**src/rtl/coherent_bus_arbiter.sv**
```systemverilog
// coherent_bus_arbiter
//   Shares one RAM port between CPUS cache pairs. Data requests take priority over
//   instruction fetches. Each class has its own round-robin pointer. Coherent data
//   misses run a snoop phase. That phase broadcasts the address, invalidates on
//   write intent and, when a peer holds the line dirty, lets that peer flush it.
//   The flush goes to RAM and to the requester in the same beat.
//
//   Ports
//     CLK, nRST            clock (rising edge), asynchronous active-low reset
//     iREN/iaddr           per-CPU instruction fetch request and address
//     dREN/dWEN/daddr      per-CPU data read/write request and address
//     dstore               per-CPU write (or snoop flush) data
//     cctrans/ccwrite      request needs coherence / has write intent
//     iwait/dwait          per-CPU stall, 0 = beat accepted this cycle
//     iload/dload          per-CPU read data
//     ccwait/ccinv         snoop in progress / invalidate, per snooped CPU
//     ccsnoopaddr          per-CPU snoop address, all ones when not snooped
//     ramREN/ramWEN        RAM strobes
//     ramaddr/ramstore     RAM address and write data
//     ramload/ramstate     RAM read data and status (FREE, BUSY, ACCESS, ERROR)
//
//   State | meaning
//   IDLE  | arbitrate: data before instruction, round-robin within each class
//   SNOOP | one cycle of snoop broadcast to every CPU except the owner
//   RESP  | snooped caches answer; a peer write request means a dirty flush
//   FLUSH | supplier writes RAM; the same data is forwarded to the owner
//   DRD   | owner data read from RAM
//   DWR   | owner data write to RAM
//   IRD   | owner instruction fetch from RAM
module coherent_bus_arbiter #(
    parameter int CPUS   = 2,
    parameter int ADDR_W = 32,
    parameter int DATA_W = 32
) (
    input  logic                     CLK,
    input  logic                     nRST,
    input  logic [CPUS-1:0]          iREN,
    input  logic [CPUS*ADDR_W-1:0]   iaddr,
    input  logic [CPUS-1:0]          dREN,
    input  logic [CPUS-1:0]          dWEN,
    input  logic [CPUS*ADDR_W-1:0]   daddr,
    input  logic [CPUS*DATA_W-1:0]   dstore,
    input  logic [CPUS-1:0]          cctrans,
    input  logic [CPUS-1:0]          ccwrite,
    output logic [CPUS-1:0]          iwait,
    output logic [CPUS-1:0]          dwait,
    output logic [CPUS*DATA_W-1:0]   iload,
    output logic [CPUS*DATA_W-1:0]   dload,
    output logic [CPUS-1:0]          ccwait,
    output logic [CPUS-1:0]          ccinv,
    output logic [CPUS*ADDR_W-1:0]   ccsnoopaddr,
    output logic                     ramREN,
    output logic                     ramWEN,
    output logic [ADDR_W-1:0]        ramaddr,
    output logic [DATA_W-1:0]        ramstore,
    input  logic [DATA_W-1:0]        ramload,
    input  logic [1:0]               ramstate
);

    localparam int IDX_W = $clog2(CPUS);

    typedef enum logic [2:0] {IDLE, SNOOP, RESP, FLUSH, DRD, DWR, IRD} state_t;

    state_t              state_q;
    logic [IDX_W-1:0]    own_q, sup_q, dptr_q, iptr_q;

    logic [CPUS-1:0]     dreq, own_mask, peer_dwen;
    logic [IDX_W-1:0]    dpick, ipick, sup_pick, own_inc;
    logic [ADDR_W-1:0]   own_daddr, own_iaddr, sup_daddr;
    logic [DATA_W-1:0]   own_dstore, sup_dstore;
    logic                ram_access, snoop_active;

    // First requester at or after ptr, wrapping modulo CPUS.
    function automatic logic [IDX_W-1:0] rr_pick(input logic [CPUS-1:0] req,
                                                  input logic [IDX_W-1:0] ptr);
        logic [IDX_W-1:0] pick;
        int               idx;
        pick = '0;
        for (int k = CPUS - 1; k >= 0; k--) begin
            idx = int'(ptr) + k;
            if (idx >= CPUS) idx = idx - CPUS;
            if (req[idx]) pick = IDX_W'(idx);
        end
        return pick;
    endfunction

    assign dreq       = dREN | dWEN;
    assign dpick      = rr_pick(dreq, dptr_q);
    assign ipick      = rr_pick(iREN, iptr_q);
    assign own_mask   = CPUS'(1) << own_q;
    assign peer_dwen  = dWEN & ~own_mask;
    assign own_inc    = (int'(own_q) == CPUS - 1) ? '0 : own_q + 1'b1;
    assign own_daddr  = daddr[int'(own_q)*ADDR_W +: ADDR_W];
    assign own_iaddr  = iaddr[int'(own_q)*ADDR_W +: ADDR_W];
    assign own_dstore = dstore[int'(own_q)*DATA_W +: DATA_W];
    assign sup_daddr  = daddr[int'(sup_q)*ADDR_W +: ADDR_W];
    assign sup_dstore = dstore[int'(sup_q)*DATA_W +: DATA_W];
    assign ram_access = (ramstate == 2'd2);
    assign snoop_active = (state_q == SNOOP) || (state_q == RESP) || (state_q == FLUSH);

    // Lowest-numbered peer asking to write back supplies the line.
    always_comb begin
        sup_pick = '0;
        for (int j = CPUS - 1; j >= 0; j--) begin
            if (peer_dwen[j]) sup_pick = IDX_W'(j);
        end
    end

    always_ff @(posedge CLK or negedge nRST) begin
        if (!nRST) begin
            state_q <= IDLE;
            own_q   <= '0;
            sup_q   <= '0;
            dptr_q  <= '0;
            iptr_q  <= '0;
        end else begin
            case (state_q)
                IDLE: begin
                    if (|dreq) begin
                        own_q <= dpick;
                        if (cctrans[dpick])   state_q <= SNOOP;
                        else if (dREN[dpick]) state_q <= DRD;
                        else                  state_q <= DWR;
                    end else if (|iREN) begin
                        own_q   <= ipick;
                        state_q <= IRD;
                    end
                end
                SNOOP: state_q <= RESP;
                RESP: begin
                    if (|peer_dwen) begin
                        sup_q   <= sup_pick;
                        state_q <= FLUSH;
                    end else if (dREN[own_q]) state_q <= DRD;
                    else if (dWEN[own_q])     state_q <= DWR;
                    else                      state_q <= IDLE;   // withdrawn: pointer unchanged
                end
                FLUSH: begin
                    if (!dWEN[sup_q]) begin
                        if (dREN[own_q])      state_q <= DRD;
                        else if (dWEN[own_q]) state_q <= DWR;
                        else begin
                            state_q <= IDLE;
                            dptr_q  <= own_inc;
                        end
                    end
                end
                DRD: if (!dREN[own_q]) begin state_q <= IDLE; dptr_q <= own_inc; end
                DWR: if (!dWEN[own_q]) begin state_q <= IDLE; dptr_q <= own_inc; end
                IRD: if (!iREN[own_q]) begin state_q <= IDLE; iptr_q <= own_inc; end
                default: state_q <= IDLE;
            endcase
        end
    end

    always_comb begin
        iwait       = '1;
        dwait       = '1;
        iload       = '0;
        dload       = '0;
        ccwait      = '0;
        ccinv       = '0;
        ccsnoopaddr = '1;
        ramREN      = 1'b0;
        ramWEN      = 1'b0;
        ramaddr     = '0;
        ramstore    = '0;

        if (snoop_active) begin
            for (int j = 0; j < CPUS; j++) begin
                if (!own_mask[j]) begin
                    ccwait[j] = 1'b1;
                    ccinv[j]  = ccwrite[own_q];
                    ccsnoopaddr[j*ADDR_W +: ADDR_W] = own_daddr;
                end
            end
        end

        case (state_q)
            FLUSH: begin
                ramWEN   = 1'b1;
                ramaddr  = sup_daddr;
                ramstore = sup_dstore;
                dload[int'(own_q)*DATA_W +: DATA_W] = sup_dstore;
                if (ram_access) begin
                    dwait[sup_q] = 1'b0;
                    // Cache-to-cache forward rides the same write beat.
                    if (dREN[own_q]) dwait[own_q] = 1'b0;
                end
            end
            DRD: begin
                ramREN  = 1'b1;
                ramaddr = own_daddr;
                dload[int'(own_q)*DATA_W +: DATA_W] = ramload;
                if (ram_access) dwait[own_q] = 1'b0;
            end
            DWR: begin
                ramWEN   = 1'b1;
                ramaddr  = own_daddr;
                ramstore = own_dstore;
                if (ram_access) dwait[own_q] = 1'b0;
            end
            IRD: begin
                ramREN  = 1'b1;
                ramaddr = own_iaddr;
                iload[int'(own_q)*DATA_W +: DATA_W] = ramload;
                if (ram_access) iwait[own_q] = 1'b0;
            end
            default: ;
        endcase
    end

endmodule

```
**config.mk**
```make
export PLATFORM = asap7
export DESIGN_NAME = coherent_bus_arbiter
export DESIGN_NICKNAME = d
export VERILOG_FILES = /design/src/rtl/coherent_bus_arbiter.sv
export SDC_FILE = /design/constraint.sdc
export NUM_CORES = 1
export LEC_CHECK = 0
export BUFFER_PORTS_ARGS = -buffer_cell BUFx2_ASAP7_75t_R
export CELL_PAD_IN_SITES_DETAIL_PLACEMENT = 1
export CELL_PAD_IN_SITES_GLOBAL_PLACEMENT = 1
export CORE_MARGIN = 1.2
export CORE_UTILIZATION = 25
export CORNER = TC
export DETAILED_ROUTE_END_ITERATION = 8
export MAX_ROUTING_LAYER = M5
export PLACE_DENSITY = 0.95
export SLEW_MARGIN = 15
export SYNTH_ARGS = -nofsm -noshare
export SYNTH_HDL_FRONTEND = slang
export SYNTH_SLANG_ARGS = --single-unit
```
**constraint.sdc**
```tcl
# times in ps, capacitances in fF
create_clock -name CLK -period 350 [get_ports CLK]
set_input_delay 52.5 -clock CLK [delete_from_list [all_inputs] [get_ports CLK]]
set_output_delay 52.5 -clock CLK [all_outputs]
set_load 2 [all_outputs]
```
[Yosys cells after proc, flatten, opt, wreduce, memory -nomap -nowiden]
Cells that the tools add are included.
Storage, ports and cells
  bits in registers: 7
  bits of input ports: 238
  output and inout bits: 266
  word-level logic and storage cells: 155
Cells by class
  $add $sub $neg: 8
  $lt $le $gt $ge: 13
  equal/unequal tests: 13
  shift operators: 9
  muxes and demuxes: 80
  bitwise logic cells: 9
  reduce and logical (&&, ||, !) cells: 18
Operator list (count)
  64-bit by 7-bit variable part select with 32-bit output: 5
  32-bit two-way mux: 6
  64-bit bitwise AND: 2
  32-bit by 3-bit < comparator with 1-bit output (second input constant): 4
  64-bit two-way mux: 2
  64-bit case mux with 2 select lines: 1
  32-bit by 33-bit variable part select with 64-bit output: 2
  32-bit case mux with 3 select lines: 1
  32-bit case mux with 2 select lines: 1
  32-bit by 33-bit variable shift with 64-bit output (first input constant): 1
  1-bit two-way mux: 48
  6-bit negation with 33-bit output: 1
  3-bit two-way mux: 10
  3-bit case mux with 7 select lines: 1
  2-bit two-way mux: 6
  2-bit OR reduction: 6
  2-bit inequality test (second input constant): 5
  3-bit equality test (second input constant): 3
  3-bit by 2-bit equality test with 1-bit output (second input constant): 2
  1-bit by 2-bit < comparator with 1-bit output (second input constant): 3
  2-bit inverter: 3
  2-bit AND reduction: 3
  1-bit by 2-bit subtractor with 3-bit output (second input constant): 2
  2-bit by 2-bit subtractor with 3-bit output (second input constant): 2
  other kinds (22): 30

[Depth between registers and ports, before layout]
Gate-level depths: netlist (run 1).
  word-level depth: 14
  gate-level depth with buffers: 8
  gate-level depth less buffers: 5

[Least setup slack after synthesis (run 1)]
Ideal clock, no wire load.
  kind: reg2out
  from: register state_q[0]
  to: output ramaddr[11]
  data arrival time: 246.1 ps
  data required time: 297.5 ps
  setup slack: 51.4 ps
  stages on the path, launching flop included: 7
  path buffers: 2
  path through: DFFASRHQNx1 BUFx4f AND3x1 AND2x2 BUFx2 AO222x2 AO21x2
On the way
  longest elaborated chain between the ends: 3
  elaborated cells between the ends (all ways): 6
  those cells by class: 4 x eq/ne; 1 x mux; 1 x reduce/logical
Ends and longest elaborated chain
  start, declared: line 64  | state_t state_q;
  start signal, assigned: line 111  | state_q <= IDLE;
  start signal, assigned: line 121  | if (cctrans[dpick]) state_q <= SNOOP;
  start signal, assigned: line 122  | else if (dREN[dpick]) state_q <= DRD;
  3-bit equality test: line 179  | case (state_q)
  2-bit OR reduction (no source line)
  32-bit case mux with 3 select lines (*): line 179
  end, declared: line 54  | output logic [ADDR_W-1:0] ramaddr,
Every way passes the cells marked *; elsewhere a longest branch is shown, timed or not.

[Worst setup path in the final report (run 1)]
  from: register state_q[1]
  to: output ramaddr[24]
The elaborated chain is that of the path after synthesis.

==> flow_metrics.env, run 1 <==
export IMPL_p_leak_nw=117
export IMPL_wirelength_mm=3.95
export IMPL_nets=1382
export IMPL_status="finished with violations"
export IMPL_max_slew_margin_pct=60.0
export IMPL_grt_first_pass_wirelength_mm=5.61
export IMPL_crit_path_max_incr_delay_ps=65
export IMPL_crit_path_end_kind="primary output"
export IMPL_clkTransAtPathRegs_ps=13
export IMPL_switching_share_pct=50.7
export IMPL_dp_hpwl_mm=3.35
export IMPL_first_iter_violations=291
export IMPL_die_area_um2=339
export IMPL_r2r_slack_ps=33
export IMPL_synth_compound_area_share_pct=39.5
export IMPL_synth_cell_type_count=32
export IMPL_row_count=58
export IMPL_powerDensity_mw_per_mm2=14200
export IMPL_via_per_inst=7.51
export IMPL_r2r_start="own_q"
export IMPL_io_buffers=503
export IMPL_cap_violations=0
export IMPL_vias=9450
export IMPL_crit_type="flop to primary output"
export IMPL_ff2ff_path_depth=7
export IMPL_setup_viol=137
export IMPL_reg2reg_to="state_q[0]"
export IMPL_p_comb_share_pct=94.9
export IMPL_cts_buffer_depth=2
export IMPL_p_clk_share_pct=1.9
export IMPL_min_path_type="input port to async pin"
export IMPL_clock_sinks=7
export IMPL_pin_count=504
export IMPL_area_delta_synth_final_pct=61.1
export IMPL_grt_use_total_pct=17.0
export IMPL_irDropWorstVdd_uv=5060
export IMPL_tightest_slew_ps=128
export IMPL_synth_simple_area_share_pct=45.3
export IMPL_diodes=0
export IMPL_worst_path_max_delay_cell="DFFASRHQNx1"
export IMPL_holdWs_ps=3.25
export IMPL_drive_above_1_share_pct=70.7
export IMPL_utilization_pct=41.4
export IMPL_ys_seq_area_share_pct=4.13
export IMPL_dieHeight_um=18.4
export IMPL_finalHoldViolCount=0
export IMPL_p_int_w=0.000726
export IMPL_syn_inst=670
export IMPL_ant_nets=0
export IMPL_htreeDepth=1
export IMPL_fmax_mhz=2630
export IMPL_drc=0
export IMPL_cts_buffers=3
export IMPL_start_util_pct=25.7
export IMPL_p_sw_w=0.000745
export IMPL_synth_seq_cells=7
export IMPL_arrival_ps=328
export IMPL_syn_cell_area_um2=64.2
export IMPL_finalCritPeriodShare_pct=109
export IMPL_fin_skew_ps=1.32
export IMPL_wire_per_inst_um=3.13
export IMPL_avgSynthCellArea_um2=0.0958
export IMPL_die_w_um=18.4
export IMPL_synthXorXnorAreaFrac_pct=0
export IMPL_coreArea_um2=249
export IMPL_layout_setup_ws_ps=-30.7
export IMPL_clkLatencyLatePin_ps=46
export IMPL_final_area_um2=103
export IMPL_synth_comb_area_leader="simple AND/OR/NAND/NOR gates"
export IMPL_p_seq_share_pct=3.2
export IMPL_violations="negative setup slack"
export IMPL_pre_cts_ws_ps=14.2
export IMPL_dpl_cell_area_um2=102
export IMPL_rsz0062_at_grt="yes"
export IMPL_startpoint_type="flop"
export IMPL_crit_chain="INVx2, AND3x2, AO32x2, BUFx12f, AO222x2, AO21x2, BUFx2"
export IMPL_maxSlewViolCount=0
export IMPL_path_max_fanout=32
export IMPL_grt_ovfl_total=0
export IMPL_grt_max_degree=61
export IMPL_required_ps=298
export IMPL_cts_tree="done"
export IMPL_globalplace_congestion=0.718
export IMPL_grt_pass1_vias=8940
export IMPL_dr_pass1_iters=4
export IMPL_min_period_ps=381
export IMPL_synthAdderAreaFrac_pct=0
export IMPL_cts_root_buf="BUFx4"
export IMPL_yosys_warnings=1
-- placed cells by master, fill, tap and decap left out, types with 6 or more instances in the layout --
master / Yosys / routed
AND2x2: 172 / 172
BUFx2: 65 / 504
AO222x2: 32 / 32
OA21x2: 12 / 12
TIEHIx1: 1 / 7
OR3x1: 70 / 70
DFFASRHQNx1: 7 / 7
INVx1: 10 / 9
BUFx6f: 6 / 11
BUFx3: 5 / 18
NAND2x1: 6 / 6
AO21x1: 142 / 142
AO21x2: 29 / 29
AND3x1: 70 / 70
-- Yosys cell counts --
master / instances / area, um^2
AND2x2: 172 / 15.0
AO21x1: 142 / 12.4
AND3x1: 70 / 6.12
OR3x1: 70 / 6.12
BUFx2: 65 / 4.74
AO222x2: 32 / 5.60
AO21x2: 29 / 2.96
OA21x2: 12 / 1.22
INVx1: 10 / 0.437
DFFASRHQNx1: 7 / 2.65
BUFx6f: 6 / 0.875
NAND2x1: 6 / 0.525
BUFx3: 5 / 0.437
AO32x1: 4 / 0.467
OA211x2: 4 / 0.467
OR2x2: 4 / 0.350
AOI21x1: 3 / 0.350
AOI22x1: 3 / 0.437
BUFx4f: 3 / 0.350
INVx2: 3 / 0.175
NOR2x1: 3 / 0.262
OAI21x1: 3 / 0.350
AO221x1: 2 / 0.292
AOI211x1: 2 / 0.350
NOR3x1: 2 / 0.321
OR4x1: 2 / 0.204
AND3x2: 1 / 0.102
AO22x2: 1 / 0.146
AO32x2: 1 / 0.131
INVx3: 1 / 0.0729
OA22x2: 1 / 0.146
TIEHIx1: 1 / 0.0437
-- registers in the layout, summed over array words and instances, names as in the netlist --
signal,count
iptr_q,1
state_q,3
dptr_q,1
own_q,1
sup_q,1
-- final cells by class --
cell class                      count  area [um^2]
Clock buffer                        4        0.379
Timing Repair Buffer              542         41.6
Fill cell                        1941          146
Inverter                           14        0.714
Tap cell                          116         3.38
Multi-Input combinational cell    569         54.4
Tie cell                            7        0.306
Sequential cell                     7         2.65
-- worst max-delay path by stage --
stage / start / to / slack [ps] / depth (start not counted)
CTS: state_q[0] / ramaddr[24] / -22 / 7
finish: state_q[1] / ramaddr[24] / -31 / 7
floorplan: state_q[0] / ramaddr[11] / 51 / 6
global route: state_q[0] / ramaddr[24] / -38 / 7
global placement: state_q[0] / ramaddr[13] / 18 / 7
detailed placement: state_q[0] / ramaddr[24] / 14 / 7
-- per-stage QoR --
step / total power, W / setup TNS (ps) / cells
6_report: 0.00147 / -2168 / 1259
5_1_grt: 0.00153 / -3459 / 1259
4_1_cts: 0.00145 / -2163 / 1257
3_5_place_dp: 0.00140 / 0 / 1249
3_3_place_gp: 0.00138 / 0 / 1249
2_1_floorplan: 0.00103 / 0 / 676
-- power by group through the flow --
stage	Sequential, W	Combinational [W]	Clock, W
after detailed placement	0.0000468	0.00136	0
after CTS	0.0000472	0.00138	0.0000276
after global routing	0.0000482	0.00145	0.0000289
final	0.0000475	0.00140	0.0000276
after global placement	0.0000463	0.00134	0
after floorplan	0.0000423	0.000992	0
-- critical path, delay by kind of cell (launching register included) --
| family | cells | cell delay, ps |
|---|---|---|
| AO/OA/AOI/OAI | 3 | 116 |
| buffers and inverters | 3 | 64 |
| flip-flops | 1 | 65 |
| AND/OR/NAND/NOR | 1 | 28 |
-- repair_timing --
action / in CTS / in global routing
resized for setup: 10 / 17
pin swaps: 1 / 1
hold buffers: 0 / 0
cloned: 1 / 0
setup buffers: 3 / 2
setup endpoints to repair: 193 / 229
-- metal layers --
metal | GRT usage (%) | up-vias | wire length [um]
M4 | 4.73 | 342 | 499
M5 | 7.58 | 0 | 434
M1 | - | 3361 | -
M3 | 24.0 | 884 | 1660
M6 | - | 0 | 0
M7 | - | - | 0
M2 | 28.0 | 4863 | 1350
-- cell families (layout without fill, tap and decap cells) --
| group | count (synthesis) | count (layout) |
|---|---|---|
| buffers and inverters | 93 | 560 |
| AO/OA/AOI/OAI | 239 | 239 |
| AND/OR/NAND/NOR | 330 | 330 |
| other | 1 | 7 |
| flip-flops | 7 | 7 |
No activity file was read; power rests on OpenSTA's default activity.
==> run 2, diff against run 1 <==
--- a/config.mk
+++ b/config.mk
@@ -5,7 +5,7 @@
 export SDC_FILE = /design/constraint.sdc
 export NUM_CORES = 1
 export LEC_CHECK = 0
-export BUFFER_PORTS_ARGS = -buffer_cell BUFx2_ASAP7_75t_R
+export BUFFER_PORTS_ARGS = -buffer_cell BUFx4_ASAP7_75t_R
 export CELL_PAD_IN_SITES_DETAIL_PLACEMENT = 1
 export CELL_PAD_IN_SITES_GLOBAL_PLACEMENT = 1
 export CORE_MARGIN = 1.2
@@ -13,7 +13,7 @@
 export CORNER = TC
 export DETAILED_ROUTE_END_ITERATION = 8
 export MAX_ROUTING_LAYER = M5
-export PLACE_DENSITY = 0.95
+export PLACE_DENSITY_LB_ADDON = 0.1
 export SLEW_MARGIN = 15
 export SYNTH_ARGS = -nofsm -noshare
 export SYNTH_HDL_FRONTEND = slang
==> run 2 against run 1 <==
Effect of this change:
- the run still ends with negative setup slack unresolved
- flip-flop and latch count is the same
- total power rose by 16%
- critical endpoint is now ramaddr[4]
- critical path depth down 1
- worst hold slack hardly changed
==> flow_metrics.env, run 2 (synthesized netlist as in run 1, its figures left out) <==
export IMPL_p_leak_nw=160
export IMPL_cts_tree="done"
export IMPL_dr_pass1_iters=4
export IMPL_grt_first_pass_wirelength_mm=5.50
export IMPL_tns_ps=-1118
export IMPL_irDropWorstVdd_uv=5550
export IMPL_ff2ff_path_depth=7
export IMPL_switching_share_pct=44.8
export IMPL_r2r_start="own_q"
export IMPL_m4_usage_pct=4.46
export IMPL_max_slew_margin_pct=75.4
export IMPL_r2r_slack_ps=46
export IMPL_p_int_w=0.000940
export IMPL_die_area_um2=339
export IMPL_ant_nets=0
export IMPL_p_sw_w=0.000764
export IMPL_cts_buffers=3
export IMPL_clkLatencyLatePin_ps=46
export IMPL_p_clk_share_pct=1.6
export IMPL_status="finished with violations"
export IMPL_largest_reg_flops=3
export IMPL_fin_cells=1267
export IMPL_drive_above_1_share_pct=71.3
export IMPL_clkTransAtPathRegs_ps=13
export IMPL_die_w_um=18.4
export IMPL_finalCritPeriodShare_pct=106
export IMPL_busiest_layer="M2"
export IMPL_p_seq_share_pct=2.7
export IMPL_grt_use_total_pct=16.9
export IMPL_arrival_ps=318
export IMPL_multi_input_area_um2=55.0
export IMPL_holdWs_ps=3.21
export IMPL_finalHoldViolCount=0
export IMPL_maxSlewViolCount=0
export IMPL_vias=9129
export IMPL_power_w=0.00170
export IMPL_fin_skew_ps=1.48
export IMPL_globalplace_congestion=0.654
export IMPL_crit_path_end_kind="primary output"
export IMPL_dp_hpwl_mm=3.24
export IMPL_powerDensity_mw_per_mm2=14100
export IMPL_tightest_slew_ps=78.8
export IMPL_path_max_fanout=14
export IMPL_layout_setup_ws_ps=-20.3
export IMPL_startpoint_type="flop"
export IMPL_htreeDepth=1
export IMPL_start_util_pct=25.7
export IMPL_via_per_inst=7.21
export IMPL_violations="negative setup slack"
export IMPL_cts_hold_buf=0
export IMPL_crit_type="flop to primary output"
export IMPL_wirelength_mm=3.92
export IMPL_reg2reg_to="state_q[0]"
export IMPL_cts_root_buf="BUFx4"
export IMPL_diodes=0
export IMPL_clock_sinks=7
export IMPL_grt_ovfl_total=0
export IMPL_cts_buffer_depth=2
export IMPL_top_register="state_q"
export IMPL_coreArea_um2=249
export IMPL_io_buffers=503
export IMPL_cap_violations=0
export IMPL_drc=0
export IMPL_min_path_type="input port to async pin"
export IMPL_p_comb_share_pct=95.7
export IMPL_layout_commonest_cell="BUFx4"
export IMPL_grt_use_m3_pct=24.0
export IMPL_nets=1390
export IMPL_grt_pass1_vias=8536
export IMPL_fillCellCount=1896
export IMPL_required_ps=298
export IMPL_fmax_mhz=2700
export IMPL_grt_max_degree=67
export IMPL_grtUsagem2_pct=28.0
export IMPL_pin_count=504
export IMPL_min_period_ps=370
export IMPL_setup_viol=125
export IMPL_dieHeight_um=18.4
export IMPL_rsz0062_at_grt="yes"
export IMPL_final_cell_mix="484 x BUFx4, 164 x AND2x2, 142 x AO21x1, 70 x OR3x1, 68 x AND3x1"
export IMPL_wire_per_inst_um=3.10
export IMPL_first_iter_violations=168
export IMPL_seq_area_um2=2.65
export IMPL_placed_cells=1250
export IMPL_row_count=58
export IMPL_area_delta_synth_final_pct=88.7
run 2: how the worst max path moves through the flow:
stage	from	cells past startpoint	slack, ps	endpoint
detailed placement	state_q[1]	7	16	dload[52]
global route	state_q[2]	6	-27	ramaddr[4]
floorplan	state_q[0]	6	51	ramaddr[11]
global placement	state_q[1]	7	19	dload[44]
CTS	state_q[1]	7	-19	dload[8]
finish	state_q[2]	6	-20	ramaddr[4]
run 2: power by group through the flow:
stage                     Sequential, W  Clock (W)  Combinational [W]
after floorplan               0.0000423          0           0.000992
after global routing          0.0000468  0.0000287            0.00170
after CTS                     0.0000469  0.0000277            0.00160
after global placement        0.0000464          0            0.00151
after detailed placement      0.0000468          0            0.00151
final                         0.0000458  0.0000275            0.00163
run 2: what timing repair did:
action	in CTS	in global routing
gates cloned	2	3
setup endpoints to repair	155	220
pin swaps	1	9
setup buffers	4	4
gates resized for setup	75	24
run 2: area by class of cell:
type / instances / share of cell area, %
multi-input combinational: 569 / 45.4
sequential: 7 / 2.19
clock buffer: 4 / 0.313
timing repair buffer: 550 / 48.4
tie: 7 / 0.253
tap: 116 / 2.79
inverter: 14 / 0.590
run 2: worst max-delay path, stage by stage (launching register included):
cell	delay, ps
DFFASRHQNx1	72
AND3x2	32
AO32x2	42
BUFx6f	25
AO222x2	43
AO21x2	26
BUFx4	27
run 2: routing by layer:
metal  wire length, um  share of wire, %
M4                 380               9.7
M7                   0                 0
M3                1670                42
M2                1450                37
M6                   0                 0
M5                 426                11
run 2: metrics by stage:
step	utilization, %	setup slack, ps	cell area [um^2]
floorplan	-	51.4	64.4
global placement	46.7	19.2	117
detailed placement	46.7	16.1	117
CTS	47.9	-19.1	119
global route	48.6	-27.5	121
finish	48.6	-20.3	121
==> run 3, diff against run 2 <==
--- a/config.mk
+++ b/config.mk
@@ -5,6 +5,7 @@
 export SDC_FILE = /design/constraint.sdc
 export NUM_CORES = 1
 export LEC_CHECK = 0
+export ABC_AREA = 0
 export BUFFER_PORTS_ARGS = -buffer_cell BUFx4_ASAP7_75t_R
 export CELL_PAD_IN_SITES_DETAIL_PLACEMENT = 1
 export CELL_PAD_IN_SITES_GLOBAL_PLACEMENT = 1
@@ -14,6 +15,7 @@
 export DETAILED_ROUTE_END_ITERATION = 8
 export MAX_ROUTING_LAYER = M5
 export PLACE_DENSITY_LB_ADDON = 0.1
+export RECOVER_POWER = 25
 export SLEW_MARGIN = 15
 export SYNTH_ARGS = -nofsm -noshare
 export SYNTH_HDL_FRONTEND = slang
==> run 3 against run 2 <==
Effect of this change:
- the run still ends with negative setup slack unresolved
- register-to-register slack barely moved
- critical endpoint unchanged
- final area about the same
- total power about the same
- highest routed layer unchanged
- global-route usage is the same
- count of clock-buffer cells in the layout unchanged
- combinational power barely moved
- sequential share of layout area barely moved
- setup slack about the same
- critical path depth stayed put
- largest power group unchanged
- via count unchanged
- worst hold slack hardly changed
- utilization about the same
==> flow_metrics.env, run 3 (synthesized netlist as in run 1, its figures left out) <==
export IMPL_clkTransAtPathRegs_ps=13
export IMPL_fillCellCount=1895
export IMPL_setup_viol=125
export IMPL_wirelength_mm=3.92
export IMPL_via_per_inst=7.21
export IMPL_r2r_slack_ps=46
export IMPL_r2r_start="own_q"
export IMPL_io_buffers=503
export IMPL_status="finished with violations"
export IMPL_die_w_um=18.4
export IMPL_tightest_slew_ps=78.8
export IMPL_final_area_um2=121
export IMPL_arrival_ps=318
export IMPL_min_period_ps=370
export IMPL_finalHoldViolCount=0
export IMPL_violations="negative setup slack"
export IMPL_clkLatencyLatePin_ps=46
export IMPL_placed_cells=1250
export IMPL_startpoint_type="flop"
export IMPL_m2_length_mm=1.45
export IMPL_ant_nets=0
export IMPL_crit_path_end_kind="primary output"
export IMPL_rsz0062_at_grt="yes"
export IMPL_grt_first_pass_wirelength_mm=5.50
export IMPL_cts_hold_buf=0
export IMPL_p_int_w=0.000940
export IMPL_nets=1390
export IMPL_finalCritPeriodShare_pct=106
export IMPL_diodes=0
export IMPL_min_path_type="input port to async pin"
export IMPL_dpl_cell_area_um2=117
export IMPL_start_util_pct=25.7
export IMPL_wire_per_inst_um=3.10
export IMPL_crit_type="flop to primary output"
export IMPL_ff2ff_path_depth=7
export IMPL_switching_share_pct=44.8
export IMPL_fin_cells=1267
export IMPL_grt_ovfl_total=0
export IMPL_power_w=0.00170
export IMPL_fin_skew_ps=1.48
export IMPL_p_comb_share_pct=95.7
export IMPL_first_iter_violations=168
export IMPL_cts_buffer_depth=2
export IMPL_cts_tree="done"
export IMPL_dieHeight_um=18.4
export IMPL_fmax_mhz=2700
export IMPL_coreArea_um2=249
export IMPL_pin_count=504
export IMPL_dr_pass1_iters=4
export IMPL_m3WireLength_mm=1.67
export IMPL_cts_root_buf="BUFx4"
export IMPL_p_sw_w=0.000764
export IMPL_row_count=58
export IMPL_p_leak_nw=160
export IMPL_top_register="state_q"
export IMPL_p_seq_share_pct=2.7
export IMPL_htreeDepth=1
export IMPL_globalplace_congestion=0.654
export IMPL_area_delta_synth_final_pct=88.7
export IMPL_cap_violations=0
export IMPL_vias=9129
export IMPL_wl_m4_um=380
export IMPL_grt_max_degree=67
export IMPL_drc=0
export IMPL_dp_hpwl_mm=3.24
export IMPL_layout_setup_ws_ps=-20.3
export IMPL_grt_use_total_pct=16.9
export IMPL_die_area_um2=339
export IMPL_final_cell_mix="484 x BUFx4, 164 x AND2x2, 142 x AO21x1, 70 x OR3x1, 68 x AND3x1"
export IMPL_largest_reg_flops=3
export IMPL_reg2reg_to="state_q[0]"
export IMPL_maxSlewViolCount=0
export IMPL_max_slew_margin_pct=75.4
export IMPL_p_clk_share_pct=1.6
export IMPL_required_ps=298
export IMPL_powerDensity_mw_per_mm2=14100
export IMPL_grt_pass1_vias=8536
export IMPL_irDropWorstVdd_uv=5550
export IMPL_drive_above_1_share_pct=71.3
export IMPL_layout_commonest_cell="BUFx4"
export IMPL_cts_buffers=3
export IMPL_clock_sinks=7
export IMPL_path_max_fanout=14
[run 3: cell count changes in the layout (fill, tap and decap cells not counted)]
cell	previous run	this run
BUFx3	19	18
BUFx2	2	3
[run 3: cell type report]
| cell class | instances | area (um^2) | area share (%) |
|---|---|---|---|
| Tie cell | 7 | 0.306 | 0.253 |
| Clock buffer | 4 | 0.379 | 0.313 |
| Tap cell | 116 | 3.38 | 2.79 |
| Sequential cell | 7 | 2.65 | 2.19 |
| Inverter | 14 | 0.714 | 0.590 |
| Multi-Input combinational cell | 569 | 55.0 | 45.4 |
| Timing Repair Buffer | 550 | 58.7 | 48.4 |
[run 3: routing by layer]
layer	track usage (%)	part of all wire, %	vias up
M1	-	-	3377
M2	28.0	37	4650
M3	24.0	42	763
M4	4.46	9.7	339
M5	7.33	11	0
M6	-	0	0
M7	-	0	-
[run 3: how the worst max path moves through the flow]
stage / depth (start not counted) / from / endpoint
2_1_floorplan: 6 / state_q[0] / ramaddr[11]
3_5_place_dp: 7 / state_q[1] / dload[52]
3_3_place_gp: 7 / state_q[1] / dload[44]
4_1_cts: 7 / state_q[1] / dload[8]
5_1_grt: 6 / state_q[2] / ramaddr[4]
6_report: 6 / state_q[2] / ramaddr[4]
[run 3: worst max-delay path, stage by stage, from the launching register on]
cell and delay [ps]:
DFFASRHQNx1 72, AND3x2 32, AO32x2 42, BUFx6f 25, AO222x2 43, AO21x2 26, BUFx4 27
[run 3: repair_timing]
item                                    4_1_cts  5_1_grt
hold endpoints to repair                      0        0
setup buffers                                 4        4
gates cloned                                  2        3
gates resized for setup                      75       24
pin swaps                                     1        9
endpoints found under the setup margin      155      220
[run 3: power by group through the flow]
stage          registers, W  clock network, W  logic [W]
4_1_cts           0.0000469         0.0000277    0.00160
3_5_place_dp      0.0000468                 0    0.00151
3_3_place_gp      0.0000464                 0    0.00151
5_1_grt           0.0000468         0.0000287    0.00170
6_report          0.0000458         0.0000275    0.00163
2_1_floorplan     0.0000423                 0   0.000992
[run 3: metrics by stage]
stage,hold WS (ps),utilization (%),setup slack (ps),setup TNS (ps)
floorplan,31.3,-,51.4,0
global placement,53.8,46.7,19.2,0
detailed placement,54.0,46.7,16.1,0
CTS,3.28,47.9,-19.1,-1353
global route,2.78,48.6,-27.5,-2596
finish,3.22,48.6,-20.3,-1118
